**src/rtl/fp_addsub_arbiter.sv**
```systemverilog
// Round-robin arbiter sharing one FP32 adder among NUM_REQ requesters.
// Subtraction is done by flipping the sign of b before issue.
// Ports: clock, reset (async, active-high); req/req_sub/req_a/req_b in;
// grant/resp_valid/resp_data/resp_err/busy out; fpu_start/fpu_a/fpu_b to
// the adder, fpu_done/fpu_result back.
// Optional watchdog with late-done flush: FP_ARB_TIMEOUT_EN.
module fp_addsub_arbiter #(
  parameter int NUM_REQ        = 4,
  parameter int TIMEOUT_CYCLES = 64
) (
  input  logic                  clock,
  input  logic                  reset,
  input  logic [NUM_REQ-1:0]    req,
  input  logic [NUM_REQ-1:0]    req_sub,
  input  logic [32*NUM_REQ-1:0] req_a,
  input  logic [32*NUM_REQ-1:0] req_b,
  output logic [NUM_REQ-1:0]    grant,
  output logic [NUM_REQ-1:0]    resp_valid,
  output logic [31:0]           resp_data,
  output logic                  resp_err,
  output logic                  busy,
  output logic                  fpu_start,
  output logic [31:0]           fpu_a,
  output logic [31:0]           fpu_b,
  input  logic                  fpu_done,
  input  logic [31:0]           fpu_result
);

  localparam int PW = (NUM_REQ > 1) ? $clog2(NUM_REQ) : 1;

  typedef enum logic [2:0] {
    S_IDLE,
    S_ISSUE,
    S_WAIT,
    S_RESPOND,
    S_FLUSH
  } state_t;

  state_t             state_q, state_d;
  logic [NUM_REQ-1:0] grant_q, grant_d;
  logic [PW-1:0]      ptr_q, ptr_d;
  logic [PW-1:0]      sel;
  logic               found;
  logic [31:0]        a_q, a_d;
  logic [31:0]        b_q, b_d;
  logic [31:0]        data_q, data_d;
  logic [31:0]        sel_a, sel_b;
  int                 idx;

`ifdef FP_ARB_TIMEOUT_EN
  localparam int CW = $clog2(TIMEOUT_CYCLES + 1);
  localparam logic [CW-1:0] T_LAST = CW'(TIMEOUT_CYCLES - 1);
  localparam logic [31:0] QNAN = 32'h7FC0_0000;
  logic [CW-1:0] cnt_q, cnt_d;
  logic          err_q, err_d;
`else
  logic tmo_unused;
  assign tmo_unused = (TIMEOUT_CYCLES > 0);
`endif

  // First set request searching upward from ptr+1, wrapping.
  always_comb begin
    sel   = ptr_q;
    found = 1'b0;
    idx   = 0;
    for (int k = 1; k <= NUM_REQ; k++) begin
      idx = int'(ptr_q) + k;
      if (idx >= NUM_REQ) idx = idx - NUM_REQ;
      if (!found && req[idx]) begin
        found = 1'b1;
        sel   = PW'(idx);
      end
    end
  end

  always_comb begin
    sel_a = req_a[32*int'(sel) +: 32];
    sel_b = req_b[32*int'(sel) +: 32];
  end

  always_comb begin
    state_d = state_q;
    grant_d = grant_q;
    ptr_d   = ptr_q;
    a_d     = a_q;
    b_d     = b_q;
    data_d  = data_q;
`ifdef FP_ARB_TIMEOUT_EN
    cnt_d   = cnt_q;
    err_d   = err_q;
`endif
    unique case (state_q)
      S_IDLE: begin
        if (|req) begin
          grant_d      = '0;
          grant_d[sel] = 1'b1;
          a_d          = sel_a;
          b_d          = req_sub[sel] ?
                         {~sel_b[31], sel_b[30:0]} : sel_b;
          ptr_d        = sel;
          state_d      = S_ISSUE;
`ifdef FP_ARB_TIMEOUT_EN
          err_d        = 1'b0;
`endif
        end
      end
      S_ISSUE: begin
        state_d = S_WAIT;
`ifdef FP_ARB_TIMEOUT_EN
        cnt_d   = '0;
`endif
      end
      S_WAIT: begin
        if (fpu_done) begin
          data_d  = fpu_result;
          state_d = S_RESPOND;
        end
`ifdef FP_ARB_TIMEOUT_EN
        else if (cnt_q == T_LAST) begin
          data_d  = QNAN;
          err_d   = 1'b1;
          state_d = S_RESPOND;
        end else begin
          cnt_d = cnt_q + 1'b1;
        end
`endif
      end
      S_RESPOND: begin
        grant_d = '0;
        state_d = S_IDLE;
`ifdef FP_ARB_TIMEOUT_EN
        cnt_d   = '0;
        // A timed-out op may still deliver a done; soak it up.
        if (err_q) state_d = S_FLUSH;
`endif
      end
`ifdef FP_ARB_TIMEOUT_EN
      S_FLUSH: begin
        if (fpu_done || cnt_q == T_LAST) begin
          state_d = S_IDLE;
        end else begin
          cnt_d = cnt_q + 1'b1;
        end
      end
`endif
      default: state_d = S_IDLE;
    endcase
  end

  always_ff @(posedge clock or posedge reset) begin
    if (reset) begin
      state_q <= S_IDLE;
      grant_q <= '0;
      ptr_q   <= PW'(NUM_REQ - 1);
      a_q     <= '0;
      b_q     <= '0;
      data_q  <= '0;
    end else begin
      state_q <= state_d;
      grant_q <= grant_d;
      ptr_q   <= ptr_d;
      a_q     <= a_d;
      b_q     <= b_d;
      data_q  <= data_d;
    end
  end

`ifdef FP_ARB_TIMEOUT_EN
  always_ff @(posedge clock or posedge reset) begin
    if (reset) begin
      cnt_q <= '0;
      err_q <= 1'b0;
    end else begin
      cnt_q <= cnt_d;
      err_q <= err_d;
    end
  end

  assign resp_err = err_q & (state_q == S_RESPOND);
`else
  assign resp_err = 1'b0;
`endif

  assign grant      = grant_q;
  assign resp_valid = (state_q == S_RESPOND) ? grant_q : '0;
  assign resp_data  = data_q;
  assign busy       = (state_q != S_IDLE);
  assign fpu_start  = (state_q == S_ISSUE);
  assign fpu_a      = a_q;
  assign fpu_b      = b_q;

endmodule

```
**config.mk**
```make
export PLATFORM = asap7
export DESIGN_NAME = fp_addsub_arbiter
export DESIGN_NICKNAME = d
export VERILOG_FILES = /design/src/rtl/fp_addsub_arbiter.sv
export SDC_FILE = /design/constraint.sdc
export NUM_CORES = 1
export LEC_CHECK = 0
export ABC_CLOCK_PERIOD_IN_PS = 640
export BUFFER_PORTS_ARGS = -buffer_cell BUFx2_ASAP7_75t_R
export CORE_ASPECT_RATIO = 1.75
export CORE_MARGIN = 0.5
export CORE_UTILIZATION = 41
export CORNER = BC
export CTS_CLUSTER_DIAMETER = 10
export CTS_CLUSTER_SIZE = 10
export DETAILED_ROUTE_END_ITERATION = 6
export PLACE_DENSITY = 0.73
export SKIP_LAST_GASP = 1
export SLEW_MARGIN = 5
export SYNTH_ARGS = -nofsm -noshare
export SYNTH_HDL_FRONTEND = slang
export SYNTH_SLANG_ARGS = --single-unit
```
**constraint.sdc**
```tcl
# times in ps, capacitances in fF
create_clock -name clock -period 640 [get_ports clock]
set_input_delay 64 -clock clock [delete_from_list [all_inputs] [get_ports clock]]
set_output_delay 64 -clock clock [all_outputs]
set_load 1 [all_outputs]
```
==> run summary, run 1 <==
The number of max-slew violations in the final report is 0. Input and output buffers added on the ports amount to 404. After floorplanning, the core was divided into 77 placement rows. The area of the die is 283 um^2, and the first-pass GRT wire length is 4.27 mm. Buffers inserted to repair hold after CTS numbered 0. STA puts the critical path data arrival time at 384 ps. TritonCTS built the clock tree.

The aggregate global routing overflow is 0, and the post-synthesis xor/xnor area fraction is 0.783%. The finished layout holds 1338 standard cells, fillers aside. The min-delay analysis places its worst path in the category in -> reg. The via count is 9018. The H-tree was split into 3 levels. Summed over all nets, the switching power comes to 0.707 mW. Proportion of layout cells with a drive suffix above 1: 46.4%.

The final layout contains routed wiring with a total length of 2.88 mm. The start-to-end type of the worst setup path was reg -> reg. At the end of routability-driven placement, the weighted congestion stood at 0.567. The tools report the maximum number of pins on one net before global-route repair as 74. For this run, the register share of the synthesized area comes to 38.5%.

The async set-reset flop share out of synthesis came out at 100%. In this run the worst path has a maximum fanout of 73. Summed over all nets, the half-perimeter wirelength after detailed placement is 2.19 mm. Hold timing on the final database bottoms out at a slack of 25.8 ps. Each instance of the synthesized netlist takes up on average 0.142 um^2. Ranked by total cell area, the synthesized netlist is headed by DFFASRHQNx1_ASAP7_75t_R, OA31x2_ASAP7_75t_R, AND3x1_ASAP7_75t_R. The flow ran to the end, and the final reports show no timing, DRC or antenna violations. The internal cell power is 1.10 mW, and the summed negative setup slack over all endpoints is 0 ps.

For this run, design rule violations remaining after detail routing come to 0. The cell count of the worst hold path was 2. The run gives 0 as the max capacitance violation total.

Clock tree synthesis selected as its root buffer the cell BUFx4_ASAP7_75t_R. Setup slack at placement: 306 ps. The detailed router put a total of 911 um of wire on M2. Setup slack on the worst reg-to-reg path comes out at 294 ps. For the number of buffers on the longest clock path, the log shows 2. The violation count after the first detailed-route iteration is 245.

Clock-pin slew was measured on the worst setup and hold paths at 23 ps. The worst path meets setup with 294 ps of slack. The number of antenna cells inserted is 0, and the number of placed I/O pins is 406. Combinational logic is responsible for 61.1% of the overall power.

In this run the tightest slew margin relative to its limit is 24.0%. For the worst flop-to-flop path, the logic depth is 6. The synthesized netlist occupies a cell area of 102 um^2.

The launch point of the worst reg-to-reg path is ptr_q[0]$_DFFE_PP1P_. STA classifies the critical path startpoint as a register. Post-CTS timing repair inserted 0 buffers for setup. The run gives 12.1% as the overall routing resource usage. Of the total synthesized cell area, the portion taken by AND, OR, NAND and NOR gates is 21.9%. The mean number of vias per cell is 6.74.

After routing the design area is 138 um^2. The most frequently used cell type in the post-synthesis netlist was AND3x1_ASAP7_75t_R. The dominant combinational cell family by area after synthesis is compound AO/OA/AOI/OAI gates. The total of warnings raised by yosys was 1; the final layout net count was 1478. Counting distinct cell types in the post-synthesis netlist gives 35. The switching power share of the total is 39.2%.

For the worst-skew pair, the clock arrives at the later sink with an insertion delay of 51 ps. Number of routed nets with antenna violations: 0. Between clock sinks in the finished design, the worst skew comes to 4.05 ps. The maximum frequency from static timing analysis was 2890 MHz; the share of synthesized cell area in full adder, half adder and majority cells was 0%. Summed over all nets, wire length on M3 after detailed routing comes to 1.34 mm. The most used flip-flop cell after synthesis is DFFASRHQNx1_ASAP7_75t_R. Counting flops and latches in the post-synthesis netlist gives 104.

Clock share of power: 8.5%. The worst register-to-register path ends at fpu_a[12]$_DFFE_PP0P_. The sink of the worst hold path was resp_data[1]$_DFFE_PP0P_. The number of gates resized after CTS was 0. For the endpoint required time on the critical path, the log shows 678 ps. The total area inside the core boundary comes to 247 um^2. The worst path uses 54.1% of the clock period. The worst setup path is captured at a register. For this design the static power due to leakage is 64.5 nW.

The number of placed instances, taps included, is 1322. The area share of the leading cell type in the synthesized netlist was 38.5%; the synthesized-area fraction occupied by ao, oa, aoi and oai cells was 28.5%. The worst path in the final design needs a cycle of 346 ps, including I/O delays and setup. The power per unit of standard cell area is 13100 nW/um^2, and the slew at the pin closest to its max-slew limit is 243 ps.

The tools report the hold violation total from the final report as 0. The number of clock sinks came out at 104. TritonCTS created 9 clock buffers.

Setup repair after global routing left no endpoint under its margin. In this run, flip-flops and latches consume 30.4% of the power. The logs give 2.83 mV for the maximum vdd ir drop and 1327 for the number of fillers in the final layout. The first detailed-routing pass ran for 4 iterations.

Setup violations remaining at the end of the flow were counted as 0. The worst hold path begins at fpu_result[1]. The largest area contributor in the synthesized netlist is DFFASRHQNx1_ASAP7_75t_R.

The run gives 41.4% as the starting utilization of the core area. The die width was 12.9 um; the area growth from synthesis to layout was 34.5%. The wire length per cell was 2.15 um; the placement-stage cell area was 136 um^2.

The via count of the first global-routing pass was 8483; the amount of wire on M4 after detailed routing was 352 um. By count the netlist is led by AND3x1_ASAP7_75t_R, INVx1_ASAP7_75t_R, DFFASRHQNx1_ASAP7_75t_R. From bottom edge to top edge, the die measures 21.9 um. Counting every instance in the synthesized netlist gives 720.
[cell families after synthesis]
group | Yosys count
other cells | 2
compound gates | 183
xor+xnor | 5
flops | 104
buf+inv | 173
simple gates | 253
[layer usage]
layer	vias up	global-route usage, %	share of wire, %
M3	799	23.5	46
M1	3333	-	-
M5	0	7.27	9.6
M2	4610	25.3	32
M6	0	0	0
M4	276	4.00	12
M7	-	0	0
[per-stage QoR]
stage               util, %  power (mW)
floorplan                 -        1.44
global placement       55.0        1.64
detailed placement     55.0        1.65
CTS                    55.8        1.80
global route           55.8        1.87
finish                 55.8        1.80
[placed cells by master (no fill, tap or decap), drive strengths merged]
cell / n
OR4: 2
AO32: 3
OAI21: 1
AO21: 6
INV: 109
AND3: 132
AND2: 4
OR3: 2
AOI21: 3
AND4: 1
NOR2: 7
DFFASRHQN: 104
OR5: 1
OR2: 2
OA211: 3
TIELO: 1
AO221: 66
AO211: 1
OA21: 36
NAND2: 102
BUF: 425
OA31: 63
XNOR2: 1
AOI22: 1
XOR2: 4
TIEHI: 104
[power by group through the flow]
| stage | clock [mW] | combinational, mW | sequential [mW] |
|---|---|---|---|
| after floorplan | 0 | 0.900 | 0.538 |
| after global placement | 0 | 1.09 | 0.554 |
| after detailed placement | 0 | 1.10 | 0.554 |
| after CTS | 0.156 | 1.10 | 0.547 |
| after global routing | 0.163 | 1.15 | 0.555 |
| final | 0.153 | 1.10 | 0.547 |
[registers in the layout, summed over array words and instances, names as in the netlist]
signal	flops
fpu_b	32
resp_data	32
state_q	2
ptr_q	2
grant	4
fpu_a	32
[worst max path at each step]
stage                               from                     to  slack (ps)
floorplan                          reset   ptr_q[0]$_DFFE_PP1P_         303
global placement                  req[1]  fpu_a[13]$_DFFE_PP0P_         308
detailed placement                req[1]  fpu_a[18]$_DFFE_PP0P_         306
CTS                 ptr_q[0]$_DFFE_PP1P_  fpu_a[18]$_DFFE_PP0P_         310
global route        ptr_q[0]$_DFFE_PP1P_  fpu_a[12]$_DFFE_PP0P_         285
finish              ptr_q[0]$_DFFE_PP1P_  fpu_a[12]$_DFFE_PP0P_         294
[cell type report]
class | instances | area, um^2 | area share [%]
Tie cell | 105 | 4.59 | 3.34
Tap cell | 154 | 4.49 | 3.26
Timing Repair Buffer | 410 | 30.1 | 21.9
Clock inverter | 1 | 0.0729 | 0.0529
Inverter | 108 | 4.77 | 3.46
Clock buffer | 15 | 1.88 | 1.37
Multi-Input combinational cell | 441 | 52.4 | 38.0
Sequential cell | 104 | 39.4 | 28.6
[critical path, stage by stage, from the launching register on]
cell and delay, ps:
DFFASRHQNx1_ASAP7_75t_R 73, NAND2x2_ASAP7_75t_R 25, OA211x2_ASAP7_75t_R 28, OR2x2_ASAP7_75t_R 81
BUFx6f_ASAP7_75t_R 40, AND3x1_ASAP7_75t_R 27, OA31x2_ASAP7_75t_R 23
Note: power is estimated with default switching activity, not from simulation.
==> run 2: changes to the inputs <==
ABC_AREA = 1   (was unset)
ABC_CLOCK_PERIOD_IN_PS = 352   (was 640)
PLACE_DENSITY = 0.69   (was 0.73)
clock period = 352 ps   (was 640 ps; I/O delays follow)
==> run summary, run 2 <==
The tightest min-delay check is of the in -> reg type. The share of synthesized cell area in full adder, half adder and majority cells was 0% (unchanged); the aggregate routed wire length was 3.65 mm (+27%). The proportion of layout cells with a drive suffix above 1 is 35.1% (-11 points). The number of max-slew violations in the final report is 0 (unchanged). The area growth from synthesis to layout is 30.1%, and the synthesized-area fraction occupied by ao, oa, aoi and oai cells is 41.9% (+13 points). The run gives 0 (unchanged) as the number of antenna cells inserted. The final weighted congestion in routability-driven placement is 0.577 (+1.9%). The overall routing resource usage is 12.5% (+0.36 points), and the total buffers and inverters traversed by the critical path is 3 (+2).

The post-synthesis xor/xnor area fraction was 0.866% (+0.083 points). The mean number of vias per cell was 6.64 (-1.5%); the post-CTS setup buffer count was 0 (unchanged). For the number of clock sinks, the log shows 104 (unchanged).

The post-synthesis cell type count is 34 (-2.9%), and the summed instance area of the synthesized netlist is 131 um^2 (+28%). The tools report the total of warnings raised by yosys as 1 (unchanged). For the final setup violation count, the log shows 0 (unchanged). The start-to-end type of the worst setup path was reg -> reg. The flop-to-flop setup slack came out at 31 ps (-263 ps). The run gives 414 um (+18%) as the amount of wire on M4 after detailed routing. The tools report the startpoint class of the critical path as a register. The tools report the global-route M4 utilization as 3.89% (-0.12 points). The biggest area contributor in the post-synthesis netlist is DFFASRHQNx1_ASAP7_75t_R. The via count of the first global-routing pass is 11000 (+29%). Standard cell with the maximum stage delay on the critical path: DFFASRHQNx1_ASAP7_75t_R. The root buffer selected by CTS is BUFx8_ASAP7_75t_R. Total routed wire length on the M2 layer: 1.17 mm (+29%). The worst-path maximum fanout came out at 114 (+56%). The placeable core area is 316 um^2 (+28%).

Sorting the synthesized cells by area gives the leading types as DFFASRHQNx1_ASAP7_75t_R, OAI21x1_ASAP7_75t_R, AOI21x1_ASAP7_75t_R. The number of placed I/O pins is 406 (unchanged). The run gives 0 (unchanged) as the number of gates resized after CTS.

The slew at the pin closest to its max-slew limit is 176 ps (-67.5 ps), and the vertical die dimension is 24.7 um (+13%). The worst setup path is captured at a register. The summed negative setup slack over all endpoints came out at 0 ps (unchanged). The most common cell after layout, fill and taps aside was BUFx2_ASAP7_75t_R. Setup repair after global routing left no endpoint under its margin.

The run gives 9 (unchanged) as the number of CTS-inserted buffers. For the number of search-and-repair iterations in the first detailed-routing pass, the log shows 4 (unchanged). Number of remaining DRC errors: 0 (unchanged). The tools report the maximum frequency from static timing analysis as 3110 MHz (+7.7%).

The most numerous cell type found on the critical path is NAND2x1_ASAP7_75t_R. The run gives 3.50 ps (-0.552 ps) as the worst clock skew. By area, the combinational part of the netlist is dominated by compound AO/OA/AOI/OAI gates. The run gives 45.1% (+21 points) as the headroom to the max-slew limit.

The die width is 14.5 um (+12%). In the layout the commonest cells are BUFx2_ASAP7_75t_R, OAI21x1_ASAP7_75t_R, NAND2x1_ASAP7_75t_R. The number of buffers added on ports is 404 (unchanged), and the maximum number of pins on one net before global-route repair is 115 (+55%).

The run gives 6 (+6) as the total of hold buffers inserted after clock tree synthesis. The post-synthesis sequential element count was 104 (unchanged); the sequential element share of the synthesized area was 30.0% (-8.5 points). The area of the die was 358 um^2 (+26%). For this run, the leading register cell type out of synthesis is DFFASRHQNx1_ASAP7_75t_R. Walking the worst path, the cells encountered are BUFx6f -> INVx5 -> NAND2x2 -> NAND2x1 -> NAND2x1 -> AOI211x1 -> BUFx24 -> OAI21x1 -> AOI21x1 -> OAI21x1 -> NAND2x1. The run gives 176 (-28%) as the violation count after the first detailed-route iteration. Top cell family by delay on the critical path: compound AO/OA/AOI/OAI gates. The logs give 361 ps (-23 ps) for the arrival time at the worst endpoint and 26.9% (+3.4 points) for the global-route M3 utilization. After global routing, the most crowded layer is M3.

The max capacitance violation total is 0 (unchanged), and the clock-pin slew on the worst setup and hold paths is 19 ps (-3 ps). The M2 track demand over resource was 26.0% (+0.75 points); the sum of M3 wire segment lengths after detailed routing was 1.89 mm (+41%). The average instance area after synthesis was 0.128 um^2 (-10%).

The clock period minus worst slack was 321 ps (-24.8 ps); the number of fillers in the final layout was 1772 (+34%). The endpoint required time on the critical path was 392 ps (-286 ps); the basic-gate share of the synthesized area counting and, or, nand and nor cells was 15.6% (-6.3 points). The aggregate global routing overflow was 0 (unchanged); the final critical-path share of the clock period was 91.3% (+37 points). The wire length per cell is 2.16 um (+0.21%), and the via count is 11200 (+24%).

For the post-synthesis cell count, the log shows 1028 (+43%). The highest cell delay on the worst timing path is 44 ps (-37 ps). The final layout net count is 1810 (+22%), and the area share of the leading cell type in the synthesized netlist is 30.0% (-8.5 points).

The number of buffers on the longest clock path came out at 2 (unchanged). The async set-reset flop share out of synthesis came out at 100% (unchanged). The tools report the placed wire-length estimate after detailed placement as 2.86 mm (+30%). For the first-pass GRT wire length, the log shows 5.62 mm (+32%).

The clock insertion delay at the later pin of the skew report was 45 ps (-6 ps). The run gives 87 (+13%) as the standard-cell row count. The starting utilization of the core area came out at 41.6% (+0.11 points).

The level count of the clock H-tree is 3 (unchanged). In the synthesized netlist, the cells that appear most often are OAI21x1_ASAP7_75t_R, NAND2x1_ASAP7_75t_R, AOI21x1_ASAP7_75t_R. The run finished with clean final reports.

Number of routed nets with antenna violations: 0 (unchanged). TritonCTS built the clock tree. The most common cell in the synthesized netlist is OAI21x1_ASAP7_75t_R.

For the hold violation total from the final report, the log shows 0 (unchanged).
## run 2: worst paths after layout
path	from	to	cells after the start
max	ptr_q[0]$_DFFE_PP1P_	fpu_b[13]$_DFFE_PP0P_	11
min	fpu_result[15]	resp_data[15]$_DFFE_PP0P_	2
max reg2reg	ptr_q[0]$_DFFE_PP1P_	fpu_b[13]$_DFFE_PP0P_	11
min reg2reg	resp_data[11]$_DFFE_PP0P_	resp_data[11]$_DFFE_PP0P_	2
max in group asynchronous	reset	fpu_b[25]$_DFFE_PP0P_	3
min in group asynchronous	reset	fpu_a[11]$_DFFE_PP0P_	2
## run 2: cells by family (layout without fill, tap and decap cells)
family | after synthesis | count (layout)
AOI/OAI and AO/OA | 475 | 475
xor gates and xnor gates | 7 | 7
buffers and inverters | 221 | 606
DFF | 104 | 104
other | 2 | 105
and+or+nand+nor | 219 | 219
## run 2: metrics by stage
stage	area, um^2	util, %	worst slack [ps]	hold WS [ps]	instances
floorplan	136	-	44.0	39.1	1131
global placement	166	52.6	51.6	47.7	1659
detailed placement	166	52.6	49.1	47.8	1659
CTS	170	53.9	46.7	0.00618	1681
global route	171	54.1	32.1	0.122	1690
finish	171	54.1	30.5	2.37	1690
## run 2: routing by layer
| layer | vias up | part of all wire (%) |
|---|---|---|
| M6 | 0 | 0.082 |
| M5 | 4 | 4.4 |
| M7 | - | 0 |
| M3 | 814 | 52 |
| M2 | 5972 | 32 |
| M1 | 4227 | - |
| M4 | 208 | 11 |
## run 2: layout make-up
type / instances / area (um^2) / share of cell area (%)
clock buffers: 9 / 1.57 / 0.922
clock inverters: 7 / 1.90 / 1.11
flip-flops and latches: 104 / 39.4 / 23.1
tie cells: 105 / 4.59 / 2.69
well taps: 174 / 5.07 / 2.97
repair buffers: 461 / 35.6 / 20.9
multi-input cells: 701 / 76.8 / 45.0
inverters: 129 / 5.80 / 3.40
Power of run 2 is not shown: default switching activity piles up to over one toggle a cycle in this logic, so the estimate is an artifact.
==> run 3: changes to the inputs <==
PLACE_DENSITY = unset   (was 0.69)
PLACE_DENSITY_LB_ADDON = 0.1   (was unset)
SKIP_LAST_GASP = unset   (was 1)
==> run summary, run 3 (same netlist as run 2, synthesis figures left out) <==
The tools report the hold violation total from the final report as 0 (unchanged). The worst-path maximum fanout was 69 (-39%). The run finished with clean final reports. The wire length per cell was 2.16 um (about the same); the placed wire-length estimate after detailed placement was 2.80 mm (-2.1%). The via count is 11100 (-1.2%), and the number of search-and-repair iterations in the first detailed-routing pass is 3 (-1).

The starting utilization of the core area came out at 41.6% (unchanged). The tools report the startpoint of the worst setup timing path as ptr_q[0]$_DFFE_PP1P_. The arrival time at the worst endpoint was 380 ps (+19 ps). The run gives 104 (unchanged) as the number of clock sinks.

The worst hold path begins at fpu_result[7]. The run gives 0.576 (-0.12%) as the final weighted congestion in routability-driven placement. The number of buffers added on ports works out to 404 (unchanged).

From synthesis to final layout, the design area changed by 29.7%. For the endpoint required time on the critical path, the log shows 392 ps (about the same). The die width was 14.5 um (unchanged); the number of cells traversed by the worst register-to-register path was 12 (+1). The root buffer selected by CTS was BUFx8_ASAP7_75t_R. The tools report the aggregate routed wire length as 3.65 mm (about the same). The number of CTS-inserted buffers was 9 (unchanged).

The number of buffers on the longest clock path was 2 (unchanged). The tools report the violation count after the first detailed-route iteration as 109 (-38%). The tools report the sink of the worst hold path as resp_data[7]$_DFFE_PP0P_. The worst hold path class is in -> reg.

The global-route M4 utilization is 4.23% (+0.34 points), and the first-pass GRT wire length is 5.58 mm (-0.80%). Setup repair after global routing left no endpoint under its margin. For the overall routing resource usage, the log shows 12.4% (-0.088 points).

The critical path goes through BUFx6f -> BUFx3 -> OAI21x1 -> NOR2x1 -> NOR2x1 -> NAND2x2 -> AOI21x1 -> BUFx24 -> OAI21x1 -> AOI21x1 -> OAI21x1 -> NAND2x1. The area of the die was 358 um^2 (unchanged); the proportion of layout cells with a drive suffix above 1 was 35.0% (-0.086 points). The total routed wire length on the M2 layer was 1.27 mm (+8.2%); the total buffers and inverters traversed by the critical path was 3 (unchanged). For the headroom to the max-slew limit, the log shows 25.1% (-20 points). The maximum number of pins on one net before global-route repair came out at 73 (-37%). TritonCTS built the clock tree.

STA classifies the critical path startpoint as a register. The endpoint identified for the worst register-to-register timing path is fpu_a[26]$_DFFE_PP0P_. Standard cell with the maximum stage delay on the critical path: DFFASRHQNx1_ASAP7_75t_R. The cell count of the worst hold path is 2 (unchanged), and the placeable core area is 316 um^2 (unchanged).

The final critical-path share of the clock period was 96.7% (+5.3 points); the sum of M3 wire segment lengths after detailed routing was 1.78 mm (-6.0%). The highest cell delay on the worst timing path was 43 ps (about the same). The critical path's most frequent cell is OAI21x1_ASAP7_75t_R. Via count of the first global-routing pass: 10600 (-3.1%). The worst setup path is captured at a register.

The clock period minus worst slack works out to 340 ps (+18.8 ps). Number of gates resized after CTS: 0 (unchanged). On the critical path the largest part of the delay comes from compound AO/OA/AOI/OAI gates. The tools report the number of placed I/O pins as 406 (unchanged). The number of remaining DRC errors was 0 (unchanged); the clock insertion delay at the later pin of the skew report was 44 ps (about the same). The run gives 0 (unchanged) as the number of max-slew violations in the final report.

The start-to-end type of the worst setup path is reg -> reg. The tools report the amount of wire on M4 after detailed routing as 427 um (+3.1%). The layer flagged by global routing as most heavily used is M2. Leaving out fill and tap cells, the most frequent cells in the layout are BUFx2_ASAP7_75t_R, OAI21x1_ASAP7_75t_R, NAND2x1_ASAP7_75t_R. The clock-pin slew on the worst setup and hold paths came out at 17 ps (-3 ps).

The number of routed nets with antenna violations is 0 (unchanged). The run gives 0 (unchanged) as the number of antenna cells inserted. For the max capacitance violation total, the log shows 0 (unchanged). The global-route M3 utilization was 25.2% (-1.7 points). The worst clock skew was 2.44 ps (-1.05 ps).

The slew at the pin closest to its max-slew limit was 240 ps (+64.0 ps). The M2 track demand over resource was 27.0% (+0.91 points); the aggregate global routing overflow was 0 (unchanged). For the final setup violation count, the log shows 0 (unchanged). For the maximum frequency from static timing analysis, the log shows 2940 MHz (-5.5%). The final layout net count was 1808 (-0.11%); the summed negative setup slack over all endpoints was 0 ps (unchanged). The run gives 3 (unchanged) as the level count of the clock H-tree. Most common cell after layout, fill and taps aside: BUFx2_ASAP7_75t_R. The mean number of vias per cell works out to 6.57 (-1.0%). The run gives 87 (unchanged) as the standard-cell row count. The flop-to-flop setup slack was 12 ps (-19 ps).

The vertical die dimension works out to 24.7 um (unchanged). The launch point of the worst reg-to-reg path was ptr_q[0]$_DFFE_PP1P_.
## run 3: changes by cell type in the layout (fill, tap and decap cells not counted)
cell and delta:
CKINVDCx5p33_ASAP7_75t_R +1, BUFx8_ASAP7_75t_R +1, BUFx3_ASAP7_75t_R -8, CKINVDCx8_ASAP7_75t_R -2, INVx4_ASAP7_75t_R +2, BUFx24_ASAP7_75t_R +1
BUFx2_ASAP7_75t_R +1, BUFx6f_ASAP7_75t_R +4, CKINVDCx6p67_ASAP7_75t_R -3, INVx5_ASAP7_75t_R +1
## run 3: layer usage
layer / share of wire [%] / vias up
M4: 12 / 182
M2: 35 / 5965
M7: 0 / -
M3: 49 / 725
M6: 0 / 0
M5: 4.6 / 0
M1: - / 4222
## run 3: timing repair
| item | in CTS | in global routing |
|---|---|---|
| hold endpoints to repair | 0 | 16 |
| hold buffers | 0 | 16 |
| setup endpoints to repair | 0 | 22 |
| setup buffers | 0 | 1 |
## run 3: area by class of cell
type / count / area, um^2
tap: 174 / 5.07
tie: 105 / 4.59
inverter: 129 / 5.80
fill: 1844 / 146
multi-input combinational: 701 / 76.8
clock buffer: 10 / 1.75
clock inverter: 6 / 0.802
sequential: 104 / 39.4
timing repair buffer: 459 / 36.0
## run 3: how the worst max path moves through the flow
stage / to / slack [ps] / cells past startpoint
floorplan: ptr_q[0]$_DFFE_PP1P_ / 44 / 1
global placement: fpu_a[21]$_DFFE_PP0P_ / 35 / 11
detailed placement: fpu_a[20]$_DFFE_PP0P_ / 23 / 11
CTS: fpu_a[20]$_DFFE_PP0P_ / 21 / 11
global route: fpu_a[27]$_DFFE_PP0P_ / 14 / 10
finish: fpu_a[26]$_DFFE_PP0P_ / 12 / 12
## run 3: stage by stage
stage | hold slack [ps] | cell area [um^2] | instances | setup slack [ps] | util, %
2_1_floorplan | 39.1 | 136 | 1131 | 44.0 | -
3_3_place_gp | 47.6 | 166 | 1655 | 35.0 | 52.7
3_5_place_dp | 47.9 | 166 | 1655 | 23.2 | 52.7
4_1_cts | 0.223 | 169 | 1671 | 20.8 | 53.5
5_1_grt | 0.0873 | 170 | 1688 | 14.0 | 53.9
6_report | 3.67 | 170 | 1688 | 11.7 | 53.9
Power of run 3 is left out for the same reason.
